### src/rtl/multicycle_controller.sv
// Multi-cycle RV32I control FSM: sequences fetch/decode/execute/memory/writeback
// and owns the shared memory port handshake for instruction and data accesses.
module multicycle_controller (
    input  logic       clk_i,
    input  logic       rst_i,
    input  logic [6:0] opcode_i,
    input  logic [2:0] funct3_i,
    input  logic [6:0] funct7_i,
    input  logic [4:0] rd_i,
    input  logic       ab_eq_i,
    input  logic       c_sign_i,
    input  logic       mem_ready_i,
    output logic       mem_req_o,
    output logic       mem_we_o,
    output logic [3:0] mem_be_o,
    output logic       addr_src_o,
    output logic       ir_we_o,
    output logic       pc_we_o,
    output logic [1:0] pc_src_o,
    output logic       alu_a_src_o,
    output logic       alu_b_src_o,
    output logic [2:0] alu_cmd_o,
    output logic [1:0] ext_cmd_o,
    output logic [2:0] mask_cmd_o,
    output logic       reg_we_o,
    output logic [1:0] wb_src_o,
    output logic       retire_o,
    output logic       illegal_o
);

    typedef enum logic [2:0] {S_FETCH, S_DECODE, S_EXEC, S_MEM, S_WB, S_TRAP} state_t;
    typedef enum logic [2:0] {K_ALU, K_BRANCH, K_JAL, K_JALR, K_LOAD, K_STORE} kind_t;

    localparam logic [6:0] OP_LUI    = 7'b0110111;
    localparam logic [6:0] OP_AUIPC  = 7'b0010111;
    localparam logic [6:0] OP_JAL    = 7'b1101111;
    localparam logic [6:0] OP_JALR   = 7'b1100111;
    localparam logic [6:0] OP_BRANCH = 7'b1100011;
    localparam logic [6:0] OP_LOAD   = 7'b0000011;
    localparam logic [6:0] OP_STORE  = 7'b0100011;
    localparam logic [6:0] OP_IMM    = 7'b0010011;
    localparam logic [6:0] OP_REG    = 7'b0110011;

    localparam logic [2:0] ALU_ADD = 3'b000;
    localparam logic [2:0] ALU_SUB = 3'b001;
    localparam logic [2:0] ALU_AND = 3'b010;
    localparam logic [2:0] ALU_OR  = 3'b011;
    localparam logic [2:0] ALU_XOR = 3'b100;
    localparam logic [2:0] ALU_SLL = 3'b101;
    localparam logic [2:0] ALU_SR  = 3'b110;

    state_t     state_q, state_d;
    kind_t      kind_q, kind_d;
    logic       legal_d;
    logic [2:0] alu_cmd_q, alu_cmd_d;
    logic [1:0] ext_cmd_q, ext_cmd_d;
    logic [2:0] mask_cmd_q, mask_cmd_d;
    logic [3:0] mem_be_q, mem_be_d;
    logic       alu_a_src_q, alu_a_src_d;
    logic       alu_b_src_q, alu_b_src_d;
    logic [1:0] wb_src_q, wb_src_d;
    logic [1:0] br_sel_q;
    logic       rd_nz_q;
    logic       taken;

    // Only funct7[5] matters (SUB vs ADD); shift-arithmetic is resolved in the ALU.
    logic unused_funct7;
    assign unused_funct7 = ^{funct7_i[6], funct7_i[4:0]};

    always_comb begin
        kind_d      = K_ALU;
        legal_d     = 1'b1;
        alu_cmd_d   = ALU_ADD;
        ext_cmd_d   = 2'b00;
        mask_cmd_d  = 3'b000;
        mem_be_d    = 4'b0000;
        alu_a_src_d = 1'b0;
        alu_b_src_d = 1'b0;
        wb_src_d    = 2'b00;
        case (opcode_i)
            OP_LUI: begin
                ext_cmd_d = 2'b01;
                wb_src_d  = 2'b11;
            end
            OP_AUIPC: begin
                ext_cmd_d   = 2'b01;
                alu_a_src_d = 1'b1;
                alu_b_src_d = 1'b1;
            end
            OP_JAL: begin
                kind_d    = K_JAL;
                ext_cmd_d = 2'b10;
                wb_src_d  = 2'b10;
            end
            OP_JALR: begin
                kind_d      = K_JALR;
                alu_b_src_d = 1'b1;
                wb_src_d    = 2'b10;
            end
            OP_BRANCH: begin
                kind_d    = K_BRANCH;
                alu_cmd_d = ALU_SUB;
                legal_d   = funct3_i inside {3'b000, 3'b001, 3'b110, 3'b111};
            end
            OP_LOAD: begin
                kind_d      = K_LOAD;
                alu_b_src_d = 1'b1;
                wb_src_d    = 2'b01;
                case (funct3_i)
                    3'b000:  mask_cmd_d = 3'b011;
                    3'b001:  mask_cmd_d = 3'b100;
                    3'b010:  mask_cmd_d = 3'b000;
                    3'b100:  mask_cmd_d = 3'b001;
                    3'b101:  mask_cmd_d = 3'b010;
                    default: legal_d    = 1'b0;
                endcase
            end
            OP_STORE: begin
                kind_d      = K_STORE;
                alu_b_src_d = 1'b1;
                case (funct3_i)
                    3'b000:  mem_be_d = 4'b0001;
                    3'b001:  mem_be_d = 4'b0011;
                    3'b010:  mem_be_d = 4'b1111;
                    default: legal_d  = 1'b0;
                endcase
            end
            OP_IMM, OP_REG: begin
                alu_b_src_d = (opcode_i == OP_IMM);
                case (funct3_i)
                    3'b000:  alu_cmd_d = (opcode_i == OP_REG && funct7_i[5]) ? ALU_SUB : ALU_ADD;
                    3'b001:  alu_cmd_d = ALU_SLL;
                    3'b100:  alu_cmd_d = ALU_XOR;
                    3'b101:  alu_cmd_d = ALU_SR;
                    3'b110:  alu_cmd_d = ALU_OR;
                    3'b111:  alu_cmd_d = ALU_AND;
                    default: legal_d   = 1'b0;
                endcase
            end
            default: legal_d = 1'b0;
        endcase
    end

    always_ff @(posedge clk_i) begin
        if (rst_i) begin
            state_q     <= S_FETCH;
            kind_q      <= K_ALU;
            alu_cmd_q   <= 3'b000;
            ext_cmd_q   <= 2'b00;
            mask_cmd_q  <= 3'b000;
            mem_be_q    <= 4'b0000;
            alu_a_src_q <= 1'b0;
            alu_b_src_q <= 1'b0;
            wb_src_q    <= 2'b00;
            br_sel_q    <= 2'b00;
            rd_nz_q     <= 1'b0;
        end else begin
            state_q <= state_d;
            if (state_q == S_DECODE) begin
                kind_q      <= kind_d;
                alu_cmd_q   <= alu_cmd_d;
                ext_cmd_q   <= ext_cmd_d;
                mask_cmd_q  <= mask_cmd_d;
                mem_be_q    <= mem_be_d;
                alu_a_src_q <= alu_a_src_d;
                alu_b_src_q <= alu_b_src_d;
                wb_src_q    <= wb_src_d;
                br_sel_q    <= {funct3_i[2], funct3_i[0]};
                rd_nz_q     <= (rd_i != 5'd0);
            end
        end
    end

    // funct3[2] picks the unsigned-compare pair, funct3[0] inverts the condition.
    assign taken = br_sel_q[1] ? (c_sign_i ^ br_sel_q[0]) : (ab_eq_i ^ br_sel_q[0]);

    always_comb begin
        state_d     = state_q;
        mem_req_o   = 1'b0;
        mem_we_o    = 1'b0;
        mem_be_o    = 4'b0000;
        addr_src_o  = 1'b0;
        ir_we_o     = 1'b0;
        pc_we_o     = 1'b0;
        pc_src_o    = 2'b00;
        alu_a_src_o = 1'b0;
        alu_b_src_o = 1'b0;
        alu_cmd_o   = 3'b000;
        ext_cmd_o   = 2'b00;
        mask_cmd_o  = 3'b000;
        reg_we_o    = 1'b0;
        wb_src_o    = 2'b00;
        retire_o    = 1'b0;
        illegal_o   = 1'b0;
        // Reset forces every output low, including an access in flight.
        if (!rst_i) begin
            if (state_q inside {S_EXEC, S_MEM, S_WB}) begin
                alu_a_src_o = alu_a_src_q;
                alu_b_src_o = alu_b_src_q;
                alu_cmd_o   = alu_cmd_q;
                ext_cmd_o   = ext_cmd_q;
                mask_cmd_o  = mask_cmd_q;
                wb_src_o    = wb_src_q;
            end
            case (state_q)
                S_FETCH: begin
                    mem_req_o = 1'b1;
                    if (mem_ready_i) begin
                        ir_we_o = 1'b1;
                        state_d = S_DECODE;
                    end
                end
                S_DECODE: state_d = legal_d ? S_EXEC : S_TRAP;
                S_EXEC: begin
                    case (kind_q)
                        K_BRANCH: begin
                            pc_we_o  = 1'b1;
                            pc_src_o = taken ? 2'b01 : 2'b00;
                            retire_o = 1'b1;
                            state_d  = S_FETCH;
                        end
                        K_JAL, K_JALR: begin
                            reg_we_o = rd_nz_q;
                            pc_we_o  = 1'b1;
                            pc_src_o = (kind_q == K_JAL) ? 2'b01 : 2'b10;
                            retire_o = 1'b1;
                            state_d  = S_FETCH;
                        end
                        K_LOAD, K_STORE: state_d = S_MEM;
                        default:         state_d = S_WB;
                    endcase
                end
                S_MEM: begin
                    mem_req_o  = 1'b1;
                    addr_src_o = 1'b1;
                    mem_we_o   = (kind_q == K_STORE);
                    mem_be_o   = mem_be_q;
                    if (mem_ready_i) begin
                        if (kind_q == K_STORE) begin
                            pc_we_o  = 1'b1;
                            retire_o = 1'b1;
                            state_d  = S_FETCH;
                        end else begin
                            state_d = S_WB;
                        end
                    end
                end
                S_WB: begin
                    reg_we_o = rd_nz_q;
                    pc_we_o  = 1'b1;
                    retire_o = 1'b1;
                    state_d  = S_FETCH;
                end
                S_TRAP:  illegal_o = 1'b1;
                default: state_d = S_FETCH;
            endcase
        end
    end

endmodule

### config.mk
export PLATFORM = asap7
export DESIGN_NAME = multicycle_controller
export DESIGN_NICKNAME = d
export VERILOG_FILES = /design/src/rtl/multicycle_controller.sv
export SDC_FILE = /design/constraint.sdc
export NUM_CORES = 1
export LEC_CHECK = 0
export ABC_CLOCK_PERIOD_IN_PS = 1160
export BUFFER_PORTS_ARGS = -buffer_cell BUFx2_ASAP7_75t_R
export CAP_MARGIN = 15
export CORE_UTILIZATION = 52
export CORNER = WC
export CTS_BUF_LIST = BUFx8_ASAP7_75t_R BUFx16f_ASAP7_75t_R
export DETAILED_ROUTE_END_ITERATION = 6
export GPL_TIMING_DRIVEN = 0
export PLACE_DENSITY = 0.77
export SYNTH_ARGS = -nofsm -noshare
export SYNTH_HDL_FRONTEND = slang
export SYNTH_SLANG_ARGS = --single-unit
### constraint.sdc
# times in ps, capacitances in fF
create_clock -name clk_i -period 1160 [get_ports clk_i]
set_input_delay 58 -clock clk_i [delete_from_list [all_inputs] [get_ports clk_i]]
set_output_delay 58 -clock clk_i [all_outputs]
set_load 2 [all_outputs]
== Yosys cells after proc, flatten, opt, wreduce, memory -nomap -nowiden ==
Cells that the tools add are included.
Operators by class
  reductions and logical operators: 19
  eq/ne operators: 27
  bitwise logic cells: 3
  multiplexer cells: 61
Operators by type and width (number)
  $pmux W3 S5: 2
  $mux W1: 28
  $mux W3: 9
  $eq A3 B3 Y1 const B: 8
  $eq A7 B6 Y1 const B: 3
  $eq A7 B7 Y1 const B: 3
  $pmux W3 S6: 1
  $eq A3 B2 Y1 const B: 5
  $eq A7 B5 Y1 const B: 2
  $mux W2: 7
  $mux W4: 3
  $pmux W3 S2: 2
  $pmux W3 S4: 1
  $pmux W4 S3: 1
  $reduce_or A2 Y1: 6
  $eq A3 B1 Y1 const B: 3
  $pmux W2 S2: 2
  $reduce_or A4 Y1: 2
  $eq A7 B2 Y1 const B: 1
  $logic_not A3 Y1: 2
  $pmux W2 S3: 1
  $reduce_or A3 Y1: 2
  $reduce_or A6 Y1: 1
  $pmux W1 S5: 1
  other kinds (11): 14
Storage, ports and cells
  output and inout port bits: 26
  flip-flop bits (word level): 25
  input port bits: 27

== Depth between registers and ports, before layout ==
Gate-level depths: netlist (run 1).
  depth in word-level cells: 6
  mapped depth: 9
  gate-level depth less buffers: 6

== Worst setup path before layout (run 1) ==
OpenSTA, ideal clock, no wires.
  path kind: reg2out
  start: reg state_q[1]
  end: out retire_o
  path buffers: 3
  stages on the path, launching flop included: 10
  arrival: 395.8 ps
  path slack: 706.2 ps
  cell sequence: DFFHQNx1 -> BUFx2 -> INVx1 -> AND2x2 -> NAND2x1 -> INVx2 -> AND3x1 -> AO32x1 -> BUFx2 -> BUFx2
Between the ends
  word-level cells in the longest chain between the ends: 3
  elaborated cells on any way between the ends: 5
Ends and longest elaborated chain
  start: declaration: line 52  | state_t state_q, state_d;
  start signal: assignment: line 158  | state_q <= state_d;
  $eq A3 B3 Y1 / $eq A3 B2 Y1 (equally long branches)
  $pmux W1 S3 *
  $mux W1 *
  end: declaration: line 27  | output logic retire_o,
Mark *: on every way between the ends. The rest lies on a longest branch, timed or not.

== Worst setup path after layout (run 1) ==
  start: reg state_q[1]
  end: out retire_o
Between the ends
  word-level cells in the longest chain between the ends: 3
  elaborated cells on any way between the ends: 5
Ends and longest elaborated chain
  $eq A3 B3 Y1 / $eq A3 B2 Y1 (equally long branches): line 205  | case (state_q)
  $pmux W1 S3 *: line 205
  $mux W1 *: line 196  | if (!rst_i) begin
Marked as above.

==> summary.txt, run 1 <==
Placement
  • Gpl congestion: 0.4981
  • Post-DP HPWL: 386.2 um
  • Place WS: just under 700 ps
  • I/O Buffers: 42

Detailed routing
  • DR iter-0 viols: 38
  • DRC violations left: 0
  • Wire length per cell: approximately 1.6 um
  • Post-DRT Antenna Nets: 0
  • Pre-antenna DRT Iters: 3
  • Final wirelength: between 400 and 500 um
  • Vias per inst: around 6.4
  • DR vias: about 2000

CTS
  • Post-CTS setup repair buffer count: 0
  • Number of H-tree levels: 1
  • Post-CTS sizing: 0
  • TritonCTS clock tree: done
  • Max clock buf depth: 2
  • Inserted Clock Buffers: 3
  • Clock root cell: BUFx8
  • Clock latency on the worst-skew pair: 65 ps
  • Clock Pin Slew Worst Setup and Hold Paths: between 20 and 30 ps
  • CTS sink cnt: 24
  • Hold Buf Count CTS: 0

STA
  • Actual slew at the worst max-slew pin: between 90 and 100 ps
  • Max-slew violation count: 0
  • RSZ-0062 raised after global routing: false
  • Clock skew: 2.363 ps
  • Relative slew slack: between 70% and 80%
  • Setup ws final: between 600 and 700 ps
  • Setup TNS: 0 ps
  • Final min period: about 560 ps
  • Final setup viols: 0
  • FMAX: around 1800 MHz
  • Period utilization: between 40% and 50%
  • Final Hold Vio Count: 0

Power
  • Gate power share: between 30% and 40%
  • Cell Pwr Density: around 1900 mW/mm^2
  • Clock network fraction of total power: between 20 and 30%
  • Max IR drop VDD: 0.0006065 V
  • Sw Ratio: slightly below 30%
  • Reg power frac: 42.1%
  • NetSw: 0.01607 mW
  • Leakage power: between 300 and 400 nW
  • Int Pwr: 0.03932 mW

Worst hold path
  • Hold Path Class: in2reg

Critical path
  • Most common cell on crit path: BUFx2
  • Worst EP required: 1102 ps
  • Crit path kind: reg2out
  • Slowest CP cell: DFFHQNx1
  • Crit-path max cell delay: between 70 and 80 ps
  • Crit Path Max Fanout: 8
  • Startpoint types: flip-flop
  • Crit path capture type: primary output
  • Worst path arrival time: 498 ps
  • Cell breakdown of the critical path: BUFx2 -> INVx1 -> AND2x2 -> NAND2x1 -> INVx2 -> AND3x1 -> AO32x1 -> BUFx2 -> BUFx2 -> BUFx2

Logic synthesis
  • Simple-gate area share of the yosys netlist: 35.38%
  • FF+latch count, synth: 24
  • Synthesized instance count: between 200 and 250
  • Post-synthesis xor/xnor area fraction: under 10%
  • Post-Syn Area per Cell: between 0.1 and 0.15 sq um
  • Largest family of logic cells by synthesized area: simple AND/OR/NAND/NOR gates
  • Adder-Cell Fraction of Synth Area: 0%
  • Synth Cell Area: between 20 and 25 sq um
  • YS warnings: 1
  • Post-synth top cells: NOR2x1 (27), DFFHQNx1 (24), BUFx2 (23)
  • Post-synth top area share: between 20 and 30%
  • Seq/Total Area, Yosys: just under 30%
  • Complex-gate fraction of the synthesized area: roughly 22%
  • Syn_nets: 240
  • Synth top area cells: DFFHQNx1 (29%), NOR2x1 (9.8%), BUFx2 (6.9%), AND3x1 (6.1%), OR3x1 (5.4%)
  • Most used DFF post-synth: DFFHQNx1
  • Most frequent cell after synthesis: NOR2x1
  • Cell type with the highest aggregate area in the netlist: DFFHQNx1
  • Distinct cells, synth: 26
  • Post-synth ARST share: 0%

Global route
  • Global-route wire length before repair: around 800 um
  • GR Util All Layers: 7.868%
  • Largest net degree at the start of global routing: 14
  • Vias in the first global route: 1907
  • GRT overflow: 0

Cells and area
  • P&R area growth vs syn: 21.34%
  • Layout cell share with drive strength beyond 1: 40.93%
  • Final nets: between 200 and 300
  • Diode count: 0

Floorplan
  • Top Ports: 53
  • Die width: just under 9 um
  • Initial core utilization: 55.30%
  • Cell row count: 24
  • Core Box Area: approximately 44 sq um
  • Die height: between 8 and 9 um
  • Die area: just under 80 sq um

Job
  • Max_cap viols: 0

Status
  • Outcome: completed
## worst max-delay path, delay by kind of cell, from the launching register on
kind                   cells  cell delay, ps
buffers and inverters      6             197
AND/OR/NAND/NOR            3             117
flip-flops                 1              74
AO/OA/AOI/OAI              1              44
## flip-flops by register name, indices dropped and copies added (netlist names)
| register | cells |
|---|---|
| rd_nz_q | 1 |
| alu_cmd_q | 3 |
| alu_b_src_q | 1 |
| state_q | 3 |
| alu_a_src_q | 1 |
| mem_be_q | 3 |
| wb_src_q | 2 |
| mask_cmd_q | 3 |
| br_sel_q | 2 |
| kind_q | 3 |
| ext_cmd_q | 2 |
## layer usage
metal,GRT usage [%],vias to the layer above,wire length [um]
M3,14.84,98,220
M7,0,-,0
M1,-,816,-
M4,2.022,31,38
M6,0,0,0
M5,3.786,0,32
M2,17.77,1027,195
## per-stage QoR
step                      hold WS, ps  cell area (sq um)  power [mW]  cells  util, %
after floorplan                 74.79              24.19     0.03793    213        -
after global placement          89.37              28.65     0.04096    303    65.50
after detailed placement        89.86              28.65     0.04100    303    65.50
after CTS                       30.51              29.35     0.05586    307    67.10
after global routing            34.01              29.35     0.05737    307    67.10
final                           30.21              29.35     0.05576    307    67.10
## path summary, 6_finish.rpt
kind	slack (ps)	to	cells past startpoint	from
max reg2reg	743	mask_cmd_q[2]$_SDFFE_PP0P_	7	state_q[2]$_SDFFE_PP0P_
min reg2reg	91	wb_src_q[0]$_SDFFE_PP0P_	1	wb_src_q[0]$_SDFFE_PP0P_
max	604	retire_o	10	state_q[1]$_SDFFE_PP0P_
min	30	alu_cmd_q[0]$_SDFFE_PP0P_	2	rst_i
## cells by family after synthesis
group | count (synthesis)
buffers and inverters | 44
xor gates and xnor gates | 4
and+or+nand+nor | 95
DFF | 24
AOI/OAI and AO/OA | 46
## final cells by class
class / instances / area (sq um)
repair buffers: 42 / 3.062
flip-flops and latches: 24 / 6.998
plain buffers: 24 / 1.823
well taps: 48 / 1.400
multi-input cells: 145 / 14.48
fillers: 280 / 14.39
inverters: 20 / 0.8894
clock buffers: 4 / 0.6998
## cell usage in the layout (no fill, tap or decap), drive strengths merged, types with 2 or more instances in the layout
cell type  Yosys  routed
AND2           9       9
AND3          17      17
AND4           3       3
AND5           2       2
AO21          10      10
AO221          2       2
AO32           2       2
AOI21          7       7
AOI211         3       3
BUF           24      70
DFFHQN        24      24
INV           20      20
NAND2         11      11
NOR2          27      27
OA21           8       8
OA211         10      10
OAI21          3       3
OR2            4       4
OR3           15      15
OR4            4       4
OR5            3       3
XNOR2          3       3
## power by group through the flow
| stage | logic [mW] | registers (mW) | clock network [mW] |
|---|---|---|---|
| after detailed placement | 0.0168 | 0.0242 | 0 |
| after global placement | 0.0168 | 0.0242 | 0 |
| final | 0.0168 | 0.0235 | 0.0154 |
| after CTS | 0.0169 | 0.0235 | 0.0155 |
| after global routing | 0.0178 | 0.0236 | 0.0160 |
| after floorplan | 0.0139 | 0.0240 | 0 |
Power figures use the tool's default switching activity.
==> run 2, diff against run 1 <==
==> config.mk (replaced) <==
export PLATFORM = asap7
export DESIGN_NAME = multicycle_controller
export DESIGN_NICKNAME = d
export VERILOG_FILES = /design/src/rtl/multicycle_controller.sv
export SDC_FILE = /design/constraint.sdc
export NUM_CORES = 1
export LEC_CHECK = 0
export ABC_CLOCK_PERIOD_IN_PS = 460
export BUFFER_PORTS_ARGS = -buffer_cell BUFx2_ASAP7_75t_R
export CAP_MARGIN = 15
export CORE_UTILIZATION = 48
export CORNER = WC
export CTS_BUF_LIST = BUFx8_ASAP7_75t_R BUFx16f_ASAP7_75t_R
export DETAILED_ROUTE_END_ITERATION = 6
export GPL_TIMING_DRIVEN = 0
export PLACE_DENSITY = 0.75
export SYNTH_ARGS = -nofsm -noshare
export SYNTH_HDL_FRONTEND = slang
export SYNTH_SLANG_ARGS = --single-unit
==> constraint.sdc (replaced) <==
# times in ps, capacitances in fF
create_clock -name clk_i -period 460 [get_ports clk_i]
set_input_delay 23 -clock clk_i [delete_from_list [all_inputs] [get_ports clk_i]]
set_output_delay 23 -clock clk_i [all_outputs]
set_load 2 [all_outputs]
==> run 2 against run 1 <==
  * Setup slack got worse by 590 ps
  * Total power up 150%
  * First-iteration DRC count grew 7.9%
  * Sequential share of layout area decreased by 0.56 points
  * Clock skew rose by 0.061 ps
  * Clock-buffer cell count fell by 1
  * Register-to-register slack worse by 730 ps
  * Global-route usage shrank 0.32 points
  * Design area grew 2.4%
  * Die area up 6.4%
  * Highest routed layer unchanged
==> summary.txt, run 2 (same netlist as run 1, synthesis figures left out) <==
Status
  • Outcome: completed

Cells and area
  • Diode count: 0
  • Most frequent cells in the layout: BUFx2 (66), NOR2x1 (27), DFFHQNx1 (24)
  • P&R area growth vs syn: 24.23%
  • Register area: approximately 7.0 sq um
  • Area of the multi-input gates: approximately 15 sq um
  • Filler cells: ~300
  • Util after Layout: 63.42%
  • Layout cell share with drive strength beyond 1: a little over two fifths
  • Commonest non-fill, non-tap cell in the layout: BUFx2
  • Final nets: between 200 and 300

Floorplan
  • Top Ports: 53
  • Cell row count: 25
  • Die height: between 9 and 10 um
  • Core Box Area: between 40 and 50 sq um
  • Die width: 9.098 um
  • Die area: between 80 and 90 sq um
  • Initial core utilization: roughly half

Critical path
  • Reg2reg start: state_q[1]$_SDFFE_PP0P_
  • WP depth: 9
  • Worst reg-to-reg setup slack: around 12 ps
  • Crit path from: state_q[2]$_SDFFE_PP0P_
  • Crit-path max cell delay: between 80 and 90 ps
  • Critical R2R Capture: mask_cmd_q[2]$_SDFFE_PP0P_
  • Worst path arrival time: approximately 430 ps
  • Cell breakdown of the critical path: BUFx6f -> AND2x2 -> NAND2x2 -> INVx2 -> AND3x1 -> AO32x1 -> BUFx2 -> BUFx2 -> BUFx3
  • Crit path capture type: primary output
  • Slowest CP cell: DFFHQNx1
  • CP delay by family, top: buffers and inverters
  • Crit path kind: reg2out
  • Worst r2r path cells: 9
  • Most common cell on crit path: BUFx2
  • Crit path buffers/inverters: 5
  • Startpoint types: flip-flop
  • Crit Path Max Fanout: 10
  • Worst EP required: 437 ps

STA
  • Final setup viols: 0
  • Final Hold Vio Count: 0
  • Relative slew slack: between 70% and 80%
  • RSZ-0062 raised after global routing: false
  • Final min period: ~450 ps
  • Actual slew at the worst max-slew pin: roughly 90 ps
  • FMAX: ~2200 MHz
  • Setup TNS: 0 ps
  • Hold slack final: ~9.6 ps
  • Period utilization: approximately 100%
  • Clock skew: ~2.4 ps
  • Max-slew violation count: 0

CTS
  • CTS sink cnt: 24
  • Clock latency on the worst-skew pair: between 60 and 70 ps
  • Clock root cell: BUFx8
  • Number of H-tree levels: 1
  • Clock Pin Slew Worst Setup and Hold Paths: between 20 and 30 ps
  • TritonCTS clock tree: done
  • Max clock buf depth: 2
  • Inserted Clock Buffers: 3

Detailed routing
  • DR vias: 2017
  • Final wirelength: approximately 500 um
  • DR iter-0 viols: 41
  • Vias per inst: between 6 and 7
  • Post-DRT Antenna Nets: 0
  • Pre-antenna DRT Iters: 2
  • DRC violations left: 0
  • Wire length per cell: 1.571 um

Global route
  • Vias in the first global route: between 1500 and 2000
  • GR Util All Layers: under 10%
  • GRT overflow: 0
  • Global-route wire length before repair: about 790 um
  • Largest net degree at the start of global routing: 15

Power
  • Pwr Total: approximately 0.14 mW
  • Leakage power: 392.8 nW
  • Max IR drop VDD: between 0.001 and 0.0015 V
  • Cell Pwr Density: between 4000 and 5000 mW/mm^2

Worst hold path
  • Hold Path Class: in2reg
  • Hold path depth: 4
  • Hold Startpoint: mem_ready_i
  • Worst Hold End: state_q[1]$_SDFFE_PP0P_

Placement
  • Post-DP HPWL: about 380 um
  • Gpl congestion: 0.4934
  • I/O Buffers: 42

Job
  • Max_cap viols: 0
-- run 2: cell types whose count changed in the layout (fill, tap and decap cells not counted) --
cell / before / now
BUFx3: 0 / 2
BUFx6f: 1 / 3
INVx1: 19 / 17
INVx2: 1 / 3
BUFx2: 65 / 66
BUFx4f: 0 / 1
BUFx8: 4 / 3
INVx3: 0 / 1
NAND2x1: 11 / 10
NAND2x2: 0 / 1
-- run 2: final cells by class --
| type | instances | share of cell area [%] |
|---|---|---|
| repair buffers | 48 | 11.69 |
| inverters | 20 | 3.057 |
| plain buffers | 24 | 6.744 |
| clock inverters | 1 | 0.2426 |
| flip-flops and latches | 24 | 23.29 |
| clock buffers | 3 | 1.747 |
| well taps | 50 | 4.852 |
| multi-input cells | 145 | 48.37 |
-- run 2: power breakdown --
part	switching (mW)	internal [mW]	total [mW]
sequential	0.00357	0.0555	0.0591
combinational	0.0216	0.0217	0.0436
clock	0.0160	0.0181	0.0342
-- run 2: timing repair --
| item | CTS | global route |
|---|---|---|
| setup buffers | 3 | 2 |
| endpoints found under the hold margin | 2 | 0 |
| gates cloned | 0 | 0 |
| pin swaps | 2 | 0 |
| resized for setup | 9 | 3 |
| endpoints found under the setup margin | 12 | 13 |
| hold buffers | 1 | 0 |
-- run 2: worst max path at each step --
stage,slack (ps),to
after CTS,3,retire_o
final,11,retire_o
after global placement,17,retire_o
after floorplan,41,retire_o
after detailed placement,15,retire_o
after global routing,0.6,mask_cmd_q[2]$_SDFFE_PP0P_
-- run 2: tightest hold or removal path: cells and delay by family --
kind                   cells  cell delay [ps]
AO/OA/AOI/OAI              2               29
buffers and inverters      2               43
-- run 2: layer usage --
layer	track usage [%]	wire length, um
M5	3.491	29
M7	0	0
M3	14.01	222
M2	17.34	190
M6	0	0
M4	2.053	52
-- run 2: stage by stage --
| stage | setup slack (ps) | instances | area, sq um |
|---|---|---|---|
| 2_1_floorplan | 41.22 | 213 | 24.19 |
| 3_3_place_gp | 17.14 | 305 | 28.71 |
| 3_5_place_dp | 14.72 | 305 | 28.71 |
| 4_1_cts | 3.144 | 313 | 29.83 |
| 5_1_grt | 0.5533 | 315 | 30.05 |
| 6_report | 11.45 | 315 | 30.05 |
==> run 3, diff against run 2 <==
--- a/config.mk
+++ b/config.mk
@@ -5,7 +5,7 @@
 export SDC_FILE = /design/constraint.sdc
 export NUM_CORES = 1
 export LEC_CHECK = 0
-export ABC_CLOCK_PERIOD_IN_PS = 460
+export ABC_CLOCK_PERIOD_IN_PS = 375
 export BUFFER_PORTS_ARGS = -buffer_cell BUFx2_ASAP7_75t_R
 export CAP_MARGIN = 15
 export CORE_UTILIZATION = 48
==> constraint.sdc (replaced) <==
# times in ps, capacitances in fF
create_clock -name clk_i -period 375 [get_ports clk_i]
set_input_delay 18.75 -clock clk_i [delete_from_list [all_inputs] [get_ports clk_i]]
set_output_delay 18.75 -clock clk_i [all_outputs]
set_load 2 [all_outputs]
==> run 3 against run 2 <==
  * The flow now finishes with violations (setup timing)
  * Largest power group unchanged
  * Design area increased by 9.0%
  * Critical path depth unchanged
  * Combinational power increased by 43%
  * Global-route usage increased by 0.83 points
  * Final cell count increased by 3.5%
==> summary.txt, run 3 (same netlist as run 1, synthesis figures left out) <==
Status
  • Outcome: finished with violations
  • Failing checks: setup timing

CTS
  • Number of H-tree levels: 1
  • CTS sink cnt: 24
  • Clock latency on the worst-skew pair: roughly 65 ps
  • Max clock buf depth: 2
  • Clock Pin Slew Worst Setup and Hold Paths: approximately 26 ps
  • Clock root cell: BUFx8
  • Inserted Clock Buffers: 3
  • TritonCTS clock tree: done

Critical path
  • Crit path kind: reg2out
  • Slowest CP cell: DFFHQNx1
  • Worst EP required: between 300 and 400 ps
  • Crit Path Max Fanout: 4
  • CP delay by family, top: buffers and inverters
  • Cell breakdown of the critical path: BUFx6f -> INVx4 -> AND2x4 -> NAND2x2 -> INVx3 -> AND3x2 -> AO32x1 -> BUFx3 -> BUFx6f
  • Crit path capture type: primary output
  • Reg2reg start: state_q[2]$_SDFFE_PP0P_
  • Most common cell on crit path: BUFx6f
  • Startpoint types: flip-flop
  • Crit path buffers/inverters: 5
  • Crit path from: state_q[1]$_SDFFE_PP0P_
  • Worst path arrival time: ~400 ps
  • Crit-path max cell delay: between 80 and 90 ps

Floorplan
  • Initial core utilization: 51.05%
  • Top Ports: 53
  • Die height: between 9 and 10 um
  • Core Box Area: about 47 sq um
  • Cell row count: 25
  • Die area: 82.77 sq um
  • Die width: 9.098 um

Cells and area
  • Final instance area: between 30 and 40 sq um
  • Commonest non-fill, non-tap cell in the layout: BUFx2
  • P&R area growth vs syn: 35.38%
  • Diode count: 0
  • Final nets: 304
  • Most frequent cells in the layout: BUFx2 (44), DFFHQNx1 (24), NOR2x1 (23), BUFx3 (23), INVx1 (17)
  • Util after Layout: 69.11%
  • Layout cell share with drive strength beyond 1: between 40% and 50%

STA
  • Final min period: 417.4 ps
  • FMAX: ~2400 MHz
  • Final Hold Vio Count: 0
  • RSZ-0062 raised after global routing: true
  • Final setup viols: 17
  • Actual slew at the worst max-slew pin: between 90 and 100 ps
  • Period utilization: 111.3%
  • Setup TNS: -526.8 ps
  • Clock skew: 2.916 ps
  • Hold slack final: 8.003 ps
  • Max-slew violation count: 0
  • Setup ws final: -42.40 ps
  • Relative slew slack: a little under three quarters

Detailed routing
  • DR vias: roughly 2100
  • Vias per inst: approximately 6.6
  • DRC violations left: 0
  • Post-DRT Antenna Nets: 0
  • DR iter-0 viols: 25
  • DR WL M3: about 270 um
  • Routed length on M2: roughly 200 um
  • Final wirelength: between 500 and 600 um
  • Pre-antenna DRT Iters: 3
  • Top routing layer in use: M5
  • Wire length on M4: 53 um
  • Wire length per cell: ~1.7 um

Global route
  • Largest net degree at the start of global routing: 14
  • GRT overflow: 0
  • Vias in the first global route: around 2000
  • Global-route wire length before repair: ~880 um
  • GR Util All Layers: roughly 8.4%

Power
  • Gate power share: between 30% and 40%
  • Clock network fraction of total power: between 20% and 30%
  • Cell Pwr Density: 5574 mW/mm^2
  • Sw Ratio: 29.08%
  • Reg power frac: between 30% and 40%
  • NetSw: approximately 0.053 mW
  • Leakage power: approximately 500 nW
  • Max IR drop VDD: about 0.0016 V
  • Int Pwr: 0.1290 mW

Placement
  • I/O Buffers: 42
  • Area after DPL: around 29 sq um
  • Gpl congestion: about 0.50
  • Post-DP HPWL: slightly below 400 um

Job
  • Max_cap viols: 0

Worst hold path
  • Hold Startpoint: mem_ready_i
  • Hold Path Class: in2reg
[run 3: cell types whose count changed in the layout (fill, tap and decap cells not counted), sizes merged]
cell	before	now
BUF	75	87
INV	21	20
[run 3: tightest hold or removal path, stage by stage]
cell     delay (ps)
BUFx2            25
INVx1            18
AOI21x1          20
OAI21x1          12
[run 3: repair_timing]
item                                    4_1_cts  5_1_grt
setup buffers                                14        5
endpoints found under the setup margin       28       33
gates resized for setup                      55       10
gates cloned                                  1        0
hold buffers                                  1        0
endpoints found under the hold margin         3        0
pin swaps                                     5        5
[run 3: area by class of cell]
class	count	area (sq um)
timing repair buffer	62	5.555
inverter	20	0.9914
tap	50	1.458
multi-input combinational	145	15.05
clock buffer	4	0.6998
fill	282	14.64
buffer	21	1.997
sequential	24	6.998
[run 3: worst paths after layout]
| kind | cells after the start | slack (ps) | endpoint |
|---|---|---|---|
| min | 4 | 8 | state_q[1]$_SDFFE_PP0P_ |
| max | 9 | -42 | retire_o |
| min reg2reg | 1 | 89 | wb_src_q[0]$_SDFFE_PP0P_ |
| max reg2reg | 7 | 7 | mask_cmd_q[2]$_SDFFE_PP0P_ |
[run 3: routing by layer]
metal,vias to the layer above,track usage (%)
M1,850,-
M2,1129,18.26
M3,135,17.38
M4,30,2.105
M5,0,2.739
M6,0,0
M7,-,0
[run 3: power by group through the flow]
stage	Clock, mW	Sequential, mW	Combinational (mW)
6_report	0.0477	0.0725	0.0623
3_3_place_gp	0	0.0746	0.0518
2_1_floorplan	0	0.0741	0.0430
3_5_place_dp	0	0.0747	0.0520
5_1_grt	0.0499	0.0728	0.0650
4_1_cts	0.0481	0.0724	0.0587
[run 3: stage by stage]
step                power [mW]  std cells  worst slack [ps]
floorplan               0.1171        213            -6.501
global route            0.1877        326            -50.96
CTS                     0.1792        323            -40.64
global placement        0.1264        305            -28.32
detailed placement      0.1267        305            -28.26
finish                  0.1825        326            -42.40
